<file path="src/rtl/ipsxe_floating_point_vec_ctrl_pkg.sv">
// Shared types for the FP test-vector sequencer.
// Build option: IPSXE_FLOATING_POINT_NAN_CMP_EN (NaN-aware compare).
package ipsxe_floating_point_ctrl_pkg;

  localparam int CNT_W  = 5;
  localparam int ADDR_W = 4;
  localparam int TMO_W  = 8;

  typedef enum logic [2:0] {
    S_IDLE,
    S_FETCH,
    S_ISSUE,
    S_WAIT_RES,
    S_CHECK,
    S_DONE
  } state_t;

  function automatic int fp_width(
    input int exp_w,
    input int man_w
  );
    return 1 + exp_w + man_w;
  endfunction

endpackage

</file>
<file path="src/rtl/ipsxe_floating_point_vec_ctrl_if.sv">
// Operand issue / result return handshake between
// the vector sequencer (master) and the FP core (slave).
interface ipsxe_floating_point_vec_ctrl_if
  import ipsxe_floating_point_ctrl_pkg::*;
#(
  parameter int W = fp_width(8, 23)
);

  logic         op_valid;
  logic         op_ready;
  logic [W-1:0] op_a;
  logic [W-1:0] op_b;
  logic         res_valid;
  logic [W-1:0] res_data;

  modport master (
    output op_valid,
    output op_a,
    output op_b,
    input  op_ready,
    input  res_valid,
    input  res_data
  );

  modport slave (
    input  op_valid,
    input  op_a,
    input  op_b,
    output op_ready,
    output res_valid,
    output res_data
  );

endinterface

</file>
<file path="src/rtl/ipsxe_floating_point_res_cmp.sv">
// Result-vs-expected compare; bit-exact by default, NaN-equivalent
// when IPSXE_FLOATING_POINT_NAN_CMP_EN is defined.
module ipsxe_floating_point_res_cmp
  import ipsxe_floating_point_ctrl_pkg::*;
#(
  parameter int EXP_WIDTH = 8,
  parameter int MAN_WIDTH = 23
) (
  input  logic [EXP_WIDTH+MAN_WIDTH:0] res,
  input  logic [EXP_WIDTH+MAN_WIDTH:0] exp_word,
  output logic                         match
);

  localparam int W = fp_width(EXP_WIDTH, MAN_WIDTH);

`ifdef IPSXE_FLOATING_POINT_NAN_CMP_EN
  logic res_nan;
  logic exp_nan;

  // any NaN equals any NaN: sign and payload are ignored
  assign res_nan = (&res[W-2:MAN_WIDTH])
                 & (|res[MAN_WIDTH-1:0]);
  assign exp_nan = (&exp_word[W-2:MAN_WIDTH])
                 & (|exp_word[MAN_WIDTH-1:0]);
  assign match   = (res == exp_word)
                 | (res_nan & exp_nan);
`else
  assign match = (res[W-1:0] == exp_word[W-1:0]);
`endif

endmodule

</file>
<file path="src/rtl/ipsxe_floating_point_vec_ctrl.sv">
// FP test-vector sequencer: walks the ROMs, issues operands, checks results.
// Build option: IPSXE_FLOATING_POINT_NAN_CMP_EN (NaN-aware compare).
module ipsxe_floating_point_vec_ctrl
  import ipsxe_floating_point_ctrl_pkg::*;
#(
  parameter int EXP_WIDTH   = 8,
  parameter int MAN_WIDTH   = 23,
  parameter int NUM_VECTORS = 4,
  parameter int TIMEOUT     = 64
) (
  input  logic                         clk,
  input  logic                         rst,
  input  logic                         start,
  output logic [ADDR_W-1:0]            rom_rd_addr,
  input  logic [EXP_WIDTH+MAN_WIDTH:0] rom_a_dout,
  input  logic [EXP_WIDTH+MAN_WIDTH:0] rom_b_dout,
  input  logic [EXP_WIDTH+MAN_WIDTH:0] rom_exp_dout,
  ipsxe_floating_point_vec_ctrl_if.master core,
  output logic                         busy,
  output logic                         done,
  output logic [CNT_W-1:0]             pass_cnt,
  output logic [CNT_W-1:0]             fail_cnt,
  output logic                         timeout_err
);

  localparam logic [ADDR_W-1:0] LAST_IDX =
    ADDR_W'(NUM_VECTORS - 1);
  localparam logic [TMO_W-1:0] TMO_LAST =
    TMO_W'(TIMEOUT - 1);

  state_t            state;
  state_t            state_nxt;
  logic [ADDR_W-1:0] idx;
  logic [TMO_W-1:0]  tmo;
  logic              match;
  logic              hit;
  logic              skip;
  logic              accept;
  logic              expired;

  ipsxe_floating_point_res_cmp #(
    .EXP_WIDTH (EXP_WIDTH),
    .MAN_WIDTH (MAN_WIDTH)
  ) u_cmp (
    .res      (core.res_data),
    .exp_word (rom_exp_dout),
    .match    (match)
  );

  assign accept  = core.op_valid & core.op_ready;
  assign expired = (tmo == TMO_LAST);

  assign rom_rd_addr   = idx;
  assign core.op_valid = (state == S_ISSUE);
  assign core.op_a     = rom_a_dout;
  assign core.op_b     = rom_b_dout;
  assign busy          = (state != S_IDLE);
  assign done          = (state == S_DONE);

  always_ff @(posedge clk) begin
    if (rst) state <= S_IDLE;
    else     state <= state_nxt;
  end

  always_comb begin
    state_nxt = state;
    unique case (state)
      S_IDLE:     if (start) state_nxt = S_FETCH;
      S_FETCH:    state_nxt = S_ISSUE;
      S_ISSUE:    if (accept) state_nxt = S_WAIT_RES;
      S_WAIT_RES: if (core.res_valid || expired)
                    state_nxt = S_CHECK;
      S_CHECK:    state_nxt = (idx == LAST_IDX) ?
                              S_DONE : S_FETCH;
      S_DONE:     state_nxt = S_IDLE;
      default:    state_nxt = S_IDLE;
    endcase
  end

  always_ff @(posedge clk) begin
    if (rst) begin
      idx         <= '0;
      tmo         <= '0;
      hit         <= 1'b0;
      skip        <= 1'b0;
      pass_cnt    <= '0;
      fail_cnt    <= '0;
      timeout_err <= 1'b0;
    end else begin
      case (state)
        S_IDLE: begin
          if (start) begin
            idx         <= '0;
            pass_cnt    <= '0;
            fail_cnt    <= '0;
            timeout_err <= 1'b0;
          end
        end
        S_ISSUE: begin
          if (accept) begin
            tmo  <= '0;
            hit  <= 1'b0;
            skip <= 1'b0;
          end
        end
        S_WAIT_RES: begin
          if (core.res_valid) begin
            hit <= match;
          end else if (expired) begin
            // timed-out vector is charged here; CHECK must not recount it
            skip        <= 1'b1;
            fail_cnt    <= fail_cnt + CNT_W'(1);
            timeout_err <= 1'b1;
          end else begin
            tmo <= tmo + TMO_W'(1);
          end
        end
        S_CHECK: begin
          if (!skip) begin
            if (hit) pass_cnt <= pass_cnt + CNT_W'(1);
            else     fail_cnt <= fail_cnt + CNT_W'(1);
          end
          if (idx != LAST_IDX) idx <= idx + ADDR_W'(1);
        end
        default: ;
      endcase
    end
  end

endmodule
</file>
<file path="src/flat_wrapper.sv">
// flat-port wrapper written by rule: the top's interface ports become plain ports
module ipsxe_floating_point_vec_ctrl_flat import ipsxe_floating_point_ctrl_pkg::*;
#(
  parameter int EXP_WIDTH   = 8,
  parameter int MAN_WIDTH   = 23,
  parameter int NUM_VECTORS = 4,
  parameter int TIMEOUT     = 64
)
  (clk, rst, start, rom_rd_addr, rom_a_dout, rom_b_dout, rom_exp_dout, busy, done, pass_cnt, fail_cnt, timeout_err, core_op_valid, core_op_a, core_op_b, core_op_ready, core_res_valid, core_res_data);
  ipsxe_floating_point_vec_ctrl_if core_i ();
  input  logic clk;
  input  logic rst;
  input  logic start;
  output logic [ADDR_W-1:0] rom_rd_addr;
  input  logic [EXP_WIDTH+MAN_WIDTH:0] rom_a_dout;
  input  logic [EXP_WIDTH+MAN_WIDTH:0] rom_b_dout;
  input  logic [EXP_WIDTH+MAN_WIDTH:0] rom_exp_dout;
  output logic busy;
  output logic done;
  output logic [CNT_W-1:0] pass_cnt;
  output logic [CNT_W-1:0] fail_cnt;
  output logic timeout_err;
  output wire logic [$bits(core_i.op_valid)-1:0] core_op_valid;
  output wire logic [$bits(core_i.op_a)-1:0] core_op_a;
  output wire logic [$bits(core_i.op_b)-1:0] core_op_b;
  input wire logic [$bits(core_i.op_ready)-1:0] core_op_ready;
  input wire logic [$bits(core_i.res_valid)-1:0] core_res_valid;
  input wire logic [$bits(core_i.res_data)-1:0] core_res_data;
  assign core_op_valid = core_i.op_valid;
  assign core_op_a = core_i.op_a;
  assign core_op_b = core_i.op_b;
  assign core_i.op_ready = core_op_ready;
  assign core_i.res_valid = core_res_valid;
  assign core_i.res_data = core_res_data;
  ipsxe_floating_point_vec_ctrl #(.EXP_WIDTH(EXP_WIDTH), .MAN_WIDTH(MAN_WIDTH), .NUM_VECTORS(NUM_VECTORS), .TIMEOUT(TIMEOUT)) u_core (.clk(clk), .rst(rst), .start(start), .rom_rd_addr(rom_rd_addr), .rom_a_dout(rom_a_dout), .rom_b_dout(rom_b_dout), .rom_exp_dout(rom_exp_dout), .core(core_i), .busy(busy), .done(done), .pass_cnt(pass_cnt), .fail_cnt(fail_cnt), .timeout_err(timeout_err));
endmodule
</file>
<file path="config.mk">
export PLATFORM = ihp-sg13g2
export DESIGN_NAME = ipsxe_floating_point_vec_ctrl_flat
export DESIGN_NICKNAME = d
export VERILOG_FILES = /design/src/rtl/ipsxe_floating_point_vec_ctrl_pkg.sv /design/src/rtl/ipsxe_floating_point_vec_ctrl_if.sv /design/src/rtl/ipsxe_floating_point_res_cmp.sv /design/src/rtl/ipsxe_floating_point_vec_ctrl.sv /design/src/flat_wrapper.sv
export SDC_FILE = /design/constraint.sdc
export NUM_CORES = 1
export LEC_CHECK = 0
export BUFFER_PORTS_ARGS = -buffer_cell sg13g2_buf_2
export CAP_MARGIN = 20
export CORE_MARGIN = 25
export CORE_UTILIZATION = 37
export DETAILED_ROUTE_END_ITERATION = 10
export PLACE_DENSITY = 0.8
export RECOVER_POWER = 25
export SYNTH_ARGS = -nofsm -noshare
export SYNTH_HDL_FRONTEND = slang
export SYNTH_SLANG_ARGS = --single-unit
</file>
<file path="constraint.sdc">
create_clock -name clk -period 1.75 [get_ports clk]
set_input_delay 0.525 -clock clk [delete_from_list [all_inputs] [get_ports clk]]
set_output_delay 0.525 -clock clk [all_outputs]
set_load 0.01 [all_outputs]
</file>
==> results of run 1 <==
-- worst register-to-register path: stages, from the launching register on --
cell      delay [ps]
dfrbpq_1         260
and4_1           280
nand4_1          180
a22oi_1          270
mux2_1           220
a21oi_1           70
-- state kept, by name, summed over array words and instances (netlist names) --
name / count
u_core.hit: 1
u_core.skip: 1
u_core.pass_cnt: 5
u_core.fail_cnt: 5
u_core.tmo: 8
u_core.state: 3
u_core.rom_rd_addr: 4
u_core.timeout_err: 1
-- routing by layer --
metal / wire (um) / track usage / vias to the layer above
Metal4: 171 / 0.00191 / 0
Metal2: 4650 / 0.116 / 908
Metal5: 0 / 0 / -
Metal3: 4600 / 0.0943 / 59
Metal1: - / - / 1096
-- layout by cell type, fill, tap and decap left out, types with 4 or more instances in the layout --
cell,instances
inv_1,9
xnor2_1,21
dfrbpq_1,28
nor3_1,7
nand3b_1,5
nand2_1,10
a21o_1,4
nand3_1,12
a21oi_1,29
nor2_1,24
and2_1,8
buf_4,5
nor2b_1,5
nor4_1,7
o21ai_1,21
tiehi,28
buf_2,87
xor2_1,15
buf_1,7
nand4_1,13
-- power by group --
| group | switching (mW) | total (mW) | internal (mW) |
|---|---|---|---|
| Sequential | 0.00620 | 0.876 | 0.870 |
| Combinational | 0.106 | 0.206 | 0.0993 |
| Clock | 0.134 | 0.241 | 0.106 |
-- cell families after synthesis --
group           Yosys count  share of synthesized area
flops                    28                      0.336
mux                       2                    0.00888
simple gates            103                      0.235
other cells               1                    0.00178
buf+inv                  83                      0.155
compound gates           58                      0.135
xor+xnor                 36                      0.128
-- how the worst max path moves through the flow --
stage                         start                  to  cells after the start
global placement              start  u_core.fail_cnt[0]                      6
finish              u_core.state[0]                done                      4
detailed placement            start  u_core.fail_cnt[0]                      6
CTS                 u_core.state[0]                done                      4
floorplan                     start  u_core.fail_cnt[0]                      5
global route        u_core.state[0]                done                      4
-- cell type report --
cell class              instances  area (sq um)  area share
flip-flops and latches         28          1370       0.298
repair buffers                 94           840       0.182
inverters                       9          49.0      0.0106
tie cells                      28           203      0.0441
clock buffers                   5          72.6      0.0157
multi-input cells             199          2070       0.450
-- stage by stage --
stage,std cells,cell area [sq um],hold slack [ps],total power [mW]
3_5_place_dp,358,4540,296,1.09
4_1_cts,363,4610,310,1.33
2_1_floorplan,338,4280,276,1.06
6_report,363,4610,306,1.32
3_3_place_gp,358,4540,299,1.09
5_1_grt,363,4610,336,1.38
==> results.sh, run 1 <==
export IMPL_drv_fanout=0
export IMPL_yosysTopAreaCell="dfrbpq_1"
export IMPL_grt_ovfl_total=0
export IMPL_dr_pass1_iters=4
export IMPL_gp_congestion=0.590
export IMPL_drc=0
export IMPL_netlist_area_leader_share=0.336
export IMPL_synth_distinct_cells=31
export IMPL_max_freq_mhz=655
export IMPL_dieHeight_um=155
export IMPL_clockRootBuffer="buf_4"
export IMPL_final_antenna_net_count=0
export IMPL_period_share=0.872
export IMPL_holdPathStages=2
export IMPL_dp_slack_ps=173
export IMPL_cts_setup_buffers=0
export IMPL_clockBufferDepth=2
export IMPL_status="completed"
export IMPL_hp_class="register to register"
export IMPL_timing_rr_start="u_core.tmo[0]"
export IMPL_path_delay_family="buffers and inverters"
export IMPL_max_slew_margin=0.842
export IMPL_grt_start_max_net_pins=9
export IMPL_synthTopCellsByCount="buf_1, a21oi_1, dfrbpq_1"
export IMPL_design_final_nets=498
export IMPL_critical_path_max_stage_delay_ps=260
export IMPL_vias=2063
export IMPL_clk_latency_ps=200
export IMPL_reg2reg_slack_ps=340
export IMPL_hpwl_um=7910
export IMPL_clkSinkCount=28
export IMPL_synth_flop_cell="dfrbpq_1"
export IMPL_synth_area_leaders="dfrbpq_1, buf_1, xnor2_1"
export IMPL_ys_ff_latch=28
export IMPL_reg2reg_depth=5
export IMPL_cp_slowest_cell="dfrbpq_1"
export IMPL_tightest_slew_ps=396
export IMPL_critPathLaunchType="register"
export IMPL_fp_dieArea_sq_um=24100
export IMPL_grt_pass1_vias=2188
export IMPL_drt_total_wl_um=9420
export IMPL_crit_arrival_ps=1000
export IMPL_start_util=0.383
export IMPL_clk_pin_slew_ps=50
export IMPL_path_buf_inv=3
export IMPL_cts_hold_fix_buffers=0
export IMPL_htree_levels=2
export IMPL_drt_wirelength_per_cell_um=26.0
export IMPL_rsz0062_at_grt="false"
export IMPL_antenna_cells=0
export IMPL_grt_pass1_wl_um=14200
export IMPL_hold_violations=0
export IMPL_antenna_found_initial=0
export IMPL_drt_iter0_markers=87
export IMPL_drive_above_1_share=0.256
export IMPL_syn_to_final_growth_pct=12.8
export IMPL_setup_viol_count_final=0
export IMPL_cts_resized=0
export IMPL_p_per_area_nw_per_um2=287
export IMPL_slew_viol_final=0
export IMPL_clock_skew_ps=2.96
export IMPL_syn_cell_area_sq_um=4090
export IMPL_setup_worst_path_class="register to output port"
export IMPL_yosysWarnings=1
export IMPL_p_leak_nw=399
export IMPL_holdPathEnd="u_core.hit"
export IMPL_syn_area_per_cell_sq_um=13.1
export IMPL_vias_per_cell=5.68
export IMPL_numCtsBuffers=5
export IMPL_crit_reg2reg_capture="u_core.tmo[2]"
export IMPL_required_ps=1220
export IMPL_port_buffers=86
export IMPL_io_pins=215
export IMPL_synth_most_common_cell="buf_1"
export IMPL_ir_drop_mv=1.93
export IMPL_synth_cells=311
export IMPL_fp_coreArea_sq_um=10700
export IMPL_fin_util=0.432
export IMPL_fillCellCount=667
export IMPL_fin_ws_ps=223
export IMPL_taps=0
export IMPL_hp_start="u_core.hit"
export IMPL_min_period_ps=1530
export IMPL_crit_path_end_kind="output port"
export IMPL_ys_seq_area_frac=0.336
export IMPL_cp_max_fo=7
export IMPL_maxCapViolCount=0
export IMPL_grt_use_total=0.0526
export IMPL_die_w_um=155
export IMPL_row_count=27
export IMPL_tritoncts="built"
export IMPL_worstPathCellList="buf_1 -> inv_1 -> nor3_1 -> buf_2"
export IMPL_fin_tns_setup_ps=0
No activity file was read; power rests on OpenSTA's default activity.
==> run 2: changes to the inputs <==
==> constraint.sdc (replaced) <==
create_clock -name clk -period 1.75 [get_ports clk]
set_input_delay 0.525 -clock clk [delete_from_list [all_inputs] [get_ports clk]]
set_output_delay 0.525 -clock clk [all_outputs]
set_load 0.1 [all_outputs]
==> run 2 against run 1 <==
  * Global-route usage decreased by 0.13 points
  * First-iteration DRC count increased by 15%
  * Final cell count unchanged
  * Clock-buffer cell count unchanged
  * Clock power increased by 2%
  * Die area unchanged
  * Worst hold slack improved by 4.6 ps
  * Highest routed layer is now Metal5
  * Non-clock buffer count unchanged
  * Maximum frequency decreased by 1.3%
  * Register-to-register slack got worse by 80 ps
==> results.sh, run 2 (synthesis results as in run 1) <==
export IMPL_status="completed"
export IMPL_fp_dieArea_sq_um=24100
export IMPL_fin_tns_setup_ps=0
export IMPL_clockRootBuffer="buf_4"
export IMPL_dr_pass1_iters=4
export IMPL_drt_iter0_markers=100
export IMPL_min_period_ps=1550
export IMPL_row_count=27
export IMPL_dieHeight_um=155
export IMPL_metal3_length_um=4540
export IMPL_start_util=0.383
export IMPL_vias=2102
export IMPL_p_per_area_nw_per_um2=293
export IMPL_hp_class="register to register"
export IMPL_cts_hold_fix_buffers=0
export IMPL_final_antenna_net_count=0
export IMPL_gp_congestion=0.587
export IMPL_crit_path_end_kind="output port"
export IMPL_clock_skew_ps=4.07
export IMPL_die_w_um=155
export IMPL_instances_no_fill=363
export IMPL_setup_viol_count_final=0
export IMPL_dr_wl_metal4_um=153
export IMPL_hold_violations=0
export IMPL_top_regs="u_core.tmo (8), u_core.fail_cnt (5), u_core.pass_cnt (5)"
export IMPL_critPathLaunchType="register"
export IMPL_final_common_cell="buf_2"
export IMPL_drt_wirelength_per_cell_um=26.2
export IMPL_clk_pin_slew_ps=50
export IMPL_hpwl_um=7950
export IMPL_period_share=0.884
export IMPL_maxCapViolCount=0
export IMPL_fillCellCount=688
export IMPL_vias_per_cell=5.79
export IMPL_timing_critical_path_from="u_core.state[1]"
export IMPL_ir_drop_mv=4.86
export IMPL_grt_ovfl_total=0
export IMPL_rsz0062_at_grt="false"
export IMPL_max_freq_mhz=647
export IMPL_tritoncts="built"
export IMPL_drv_fanout=0
export IMPL_crit_arrival_ps=1020
export IMPL_clockBufferDepth=2
export IMPL_clk_latency_ps=200
export IMPL_drive_above_1_share=0.256
export IMPL_layout_common_cells="buf_2, a21oi_1, dfrbpq_1, tiehi, nor2_1"
export IMPL_setup_worst_path_class="register to output port"
export IMPL_timing_rr_start="u_core.tmo[0]"
export IMPL_tightest_slew_ps=366
export IMPL_largest_reg_flops=8
export IMPL_slew_viol_final=0
export IMPL_numCtsBuffers=5
export IMPL_antenna_cells=0
export IMPL_grt_pass1_wl_um=14100
export IMPL_grt_pass1_vias=2128
export IMPL_cts_resized=0
export IMPL_design_final_nets=498
export IMPL_taps=0
export IMPL_syn_to_final_growth_pct=12.9
export IMPL_clkSinkCount=28
export IMPL_dp_cells=358
export IMPL_fin_util=0.432
export IMPL_drt_total_wl_um=9510
export IMPL_hp_start="u_core.hit"
export IMPL_cts_setup_buffers=0
export IMPL_fp_coreArea_sq_um=10700
export IMPL_grt_start_max_net_pins=9
export IMPL_metal2Wirelength_um=4820
export IMPL_grt_use_total=0.0513
export IMPL_top_register="u_core.tmo"
export IMPL_cp_max_fo=6
export IMPL_antenna_found_initial=0
export IMPL_p_leak_nw=394
export IMPL_htree_levels=2
export IMPL_port_buffers=86
export IMPL_io_pins=215
export IMPL_dp_slack_ps=178
export IMPL_drc=0
export IMPL_fin_ws_ps=204
export IMPL_required_ps=1220
export IMPL_max_slew_margin=0.854
-- run 2: layout make-up --
type                            instances  area [sq um]  area share
Inverter                                9          49.0      0.0106
Clock buffer                            5          72.6      0.0157
Timing Repair Buffer                   94           838       0.182
Sequential cell                        28          1370       0.297
Tie cell                               28           203      0.0440
Multi-Input combinational cell        199          2080       0.451
-- run 2: final timing paths --
check             endpoint  slack, ps  cells after the start
min             u_core.hit        310                      2
min reg2reg     u_core.hit        310                      2
max                   busy        200                      4
max reg2reg  u_core.tmo[2]        260                      5
-- run 2: worst max-delay path, stage by stage, from the launching register on --
cell and delay [ps]:
dfrbpq_1 250, or2_1 190, nor2_1 130, inv_1 60, buf_2 200
-- run 2: routing by layer --
| layer | up-vias | global-route usage | part of all wire |
|---|---|---|---|
| Metal2 | 942 | 0.116 | 0.51 |
| Metal3 | 59 | 0.0896 | 0.48 |
| Metal1 | 1099 | - | - |
| Metal4 | 2 | 0.00267 | 0.016 |
| Metal5 | - | 0 | 0.00011 |
-- run 2: through the flow --
stage / hold WS (ps) / instance area, sq um / power [mW]
2_1_floorplan: 276 / 4290 / 1.32
3_3_place_gp: 297 / 4540 / 1.11
3_5_place_dp: 297 / 4540 / 1.12
4_1_cts: 312 / 4610 / 1.36
5_1_grt: 336 / 4610 / 1.40
6_report: 310 / 4610 / 1.35
-- run 2: where the power goes --
part | switching (mW) | internal, mW
Clock | 0.140 | 0.106
Sequential | 0.00664 | 0.870
Combinational | 0.133 | 0.0988
Total | 0.279 | 1.07
==> run 3: changes to the inputs <==
--- a/config.mk
+++ b/config.mk
@@ -10,8 +10,9 @@
 export CORE_MARGIN = 25
 export CORE_UTILIZATION = 37
 export DETAILED_ROUTE_END_ITERATION = 10
-export PLACE_DENSITY = 0.8
+export PLACE_DENSITY = 0.81
 export RECOVER_POWER = 25
 export SYNTH_ARGS = -nofsm -noshare
 export SYNTH_HDL_FRONTEND = slang
+export SYNTH_HIERARCHICAL = 1
 export SYNTH_SLANG_ARGS = --single-unit
==> run 3 against run 2 <==
  * Utilization rose by 1.8 points
  * Power rose by 2.6%
  * Highest routed layer is now Metal4
  * Wire length fell by 4.0%
  * Largest power group unchanged
==> results.sh, run 3 <==
export IMPL_max_freq_mhz=654
export IMPL_cts_hold_fix_buffers=0
export IMPL_dieHeight_um=153
export IMPL_port_buffers=86
export IMPL_max_slew_margin=0.838
export IMPL_clk_latency_ps=200
export IMPL_drt_total_wl_um=9130
export IMPL_cts_resized=0
export IMPL_dr_pass1_iters=4
export IMPL_grt_use_total=0.0512
export IMPL_grt_ovfl_total=0
export IMPL_synthTopCellsByCount="buf_1, xor2_1, dfrbpq_1"
export IMPL_ys_seq_area_frac=0.348
export IMPL_path_buf_inv=1
export IMPL_htree_levels=2
export IMPL_period_share=0.873
export IMPL_worstPathCellList="nor2_1 -> nand2_1 -> buf_2"
export IMPL_yosysTopAreaCell="dfrbpq_1"
export IMPL_totalPowerFinal_mw=1.39
export IMPL_hp_class="register to register"
export IMPL_required_ps=1220
export IMPL_tightest_slew_ps=406
export IMPL_drt_iter0_markers=92
export IMPL_p_leak_nw=364
export IMPL_seq_power_share=0.640
export IMPL_hold_violations=0
export IMPL_synth_flop_cell="dfrbpq_1"
export IMPL_crit_arrival_ps=1000
export IMPL_rsz0062_at_grt="false"
export IMPL_io_pins=215
export IMPL_antenna_found_initial=0
export IMPL_clkSinkCount=28
export IMPL_vias=2011
export IMPL_status="completed"
export IMPL_drt_wirelength_per_cell_um=25.4
export IMPL_grt_pass1_wl_um=13500
export IMPL_fin_util=0.450
export IMPL_vias_per_cell=5.59
export IMPL_die_w_um=153
export IMPL_drive_above_1_share=0.256
export IMPL_final_antenna_net_count=0
export IMPL_synth_most_common_cell="buf_1"
export IMPL_syn_to_final_growth_pct=15.3
export IMPL_top_register="u_core/tmo"
export IMPL_clockBufferDepth=2
export IMPL_syn_area_per_cell_sq_um=13.0
export IMPL_cts_setup_buffers=0
export IMPL_dp_slack_ps=194
export IMPL_critPathLaunchType="register"
export IMPL_slew_viol_final=0
export IMPL_synth_distinct_cells=25
export IMPL_taps=0
export IMPL_setup_viol_count_final=0
export IMPL_clk_pin_slew_ps=50
export IMPL_maxCapViolCount=0
export IMPL_grt_start_max_net_pins=9
export IMPL_ys_ff_latch=28
export IMPL_synth_area_leaders="dfrbpq_1, xor2_1, buf_1"
export IMPL_numCtsBuffers=5
export IMPL_clock_skew_ps=2.21
export IMPL_top_regs="u_core/tmo (8), u_core/fail_cnt (5), u_core/pass_cnt (5)"
export IMPL_instances_no_fill=360
export IMPL_hpwl_um=7760
export IMPL_grt_pass1_vias=2017
export IMPL_syn_cell_area_sq_um=3940
export IMPL_fin_ws_ps=222
export IMPL_yosysWarnings=5
export IMPL_crit_path_end_kind="output port"
export IMPL_clockRootBuffer="buf_4"
export IMPL_min_period_ps=1530
export IMPL_fp_dieArea_sq_um=23500
export IMPL_row_count=26
export IMPL_drv_fanout=0
export IMPL_internal_power_mw=1.09
export IMPL_antenna_cells=0
export IMPL_swShare=0.215
export IMPL_fp_coreArea_sq_um=10100
export IMPL_setup_worst_path_class="register to output port"
export IMPL_dp_cells=355
export IMPL_path_delay_family="simple AND/OR/NAND/NOR gates"
export IMPL_tritoncts="built"
export IMPL_synth_cells=304
export IMPL_cp_slowest_cell="buf_2"
export IMPL_layout_common_cells="buf_2, xor2_1, dfrbpq_1, tiehi, nor2_1"
export IMPL_final_common_cell="buf_2"
export IMPL_fillCellCount=639
export IMPL_cp_max_fo=6
export IMPL_p_per_area_nw_per_um2=306
export IMPL_critical_path_max_stage_delay_ps=230
export IMPL_switching_power_mw=0.299
export IMPL_netlist_area_leader_share=0.348
export IMPL_design_final_nets=495
export IMPL_combPwrFrac=0.191
export IMPL_clockPowerShare=0.169
export IMPL_drc=0
export IMPL_largest_reg_flops=8
export IMPL_start_util=0.390
export IMPL_gp_congestion=0.613
export IMPL_ir_drop_mv=3.88
export IMPL_fin_tns_setup_ps=0
[run 3: cell count changes after synthesis, sizes merged, moves of 5 or more]
cell and delta:
nand2b +6, xor2 +23, a21oi -8, nor2b -5
o21ai -6, nor3 +5, xnor2 -19, nand2 +6
[run 3: path summary, 6_finish.rpt]
path	startpoint	cells after the start	end	slack, ps
setup / recovery	u_core/state[1]	3	busy	220
hold reg to reg	u_core/rom_rd_addr[0]	2	u_core/rom_rd_addr[0]	330
hold / removal	u_core/rom_rd_addr[0]	2	u_core/rom_rd_addr[0]	330
setup reg to reg	u_core/tmo[0]	6	u_core/fail_cnt[2]	240
[run 3: worst min-delay path: cells and delay by family (launching register included)]
kind	cells	cell delay [ps]
flip-flops	1	200
AO/OA/AOI/OAI	1	50
AND/OR/NAND/NOR	1	40
[run 3: cells by family after synthesis]
family | count (synthesis) | synth area share
flip-flops | 28 | 0.348
XOR/XNOR | 40 | 0.147
AND/OR/NAND/NOR | 104 | 0.236
buffers and inverters | 85 | 0.151
other | 1 | 0.00184
AO/OA/AOI/OAI | 46 | 0.115
[run 3: area by class of cell]
type	count	area (sq um)	area share
timing repair buffer	96	853	0.188
inverter	13	70.8	0.0156
multi-input combinational	190	1970	0.434
tie	28	203	0.0447
clock buffer	5	72.6	0.0160
sequential	28	1370	0.302
[run 3: layer usage]
layer   wire length [um]  vias up  GRT usage
Metal5                 0        -          0
Metal4               312        0    0.00404
Metal3              4130       79     0.0829
Metal2              4680      872      0.123
Metal1                 -     1060          -
[run 3: power by group through the flow]
stage | clock network (mW) | registers (mW) | logic (mW)
final | 0.236 | 0.889 | 0.265
after global routing | 0.272 | 0.889 | 0.287
after detailed placement | 0 | 0.902 | 0.264
after global placement | 0 | 0.901 | 0.258
after floorplan | 0 | 0.915 | 0.437
after CTS | 0.248 | 0.889 | 0.264
[run 3: through the flow]
| stage | area (sq um) | hold slack [ps] |
|---|---|---|
| finish | 4540 | 331 |
| floorplan | 4140 | 291 |
| CTS | 4540 | 335 |
| global placement | 4470 | 308 |
| global route | 4540 | 351 |
| detailed placement | 4470 | 320 |
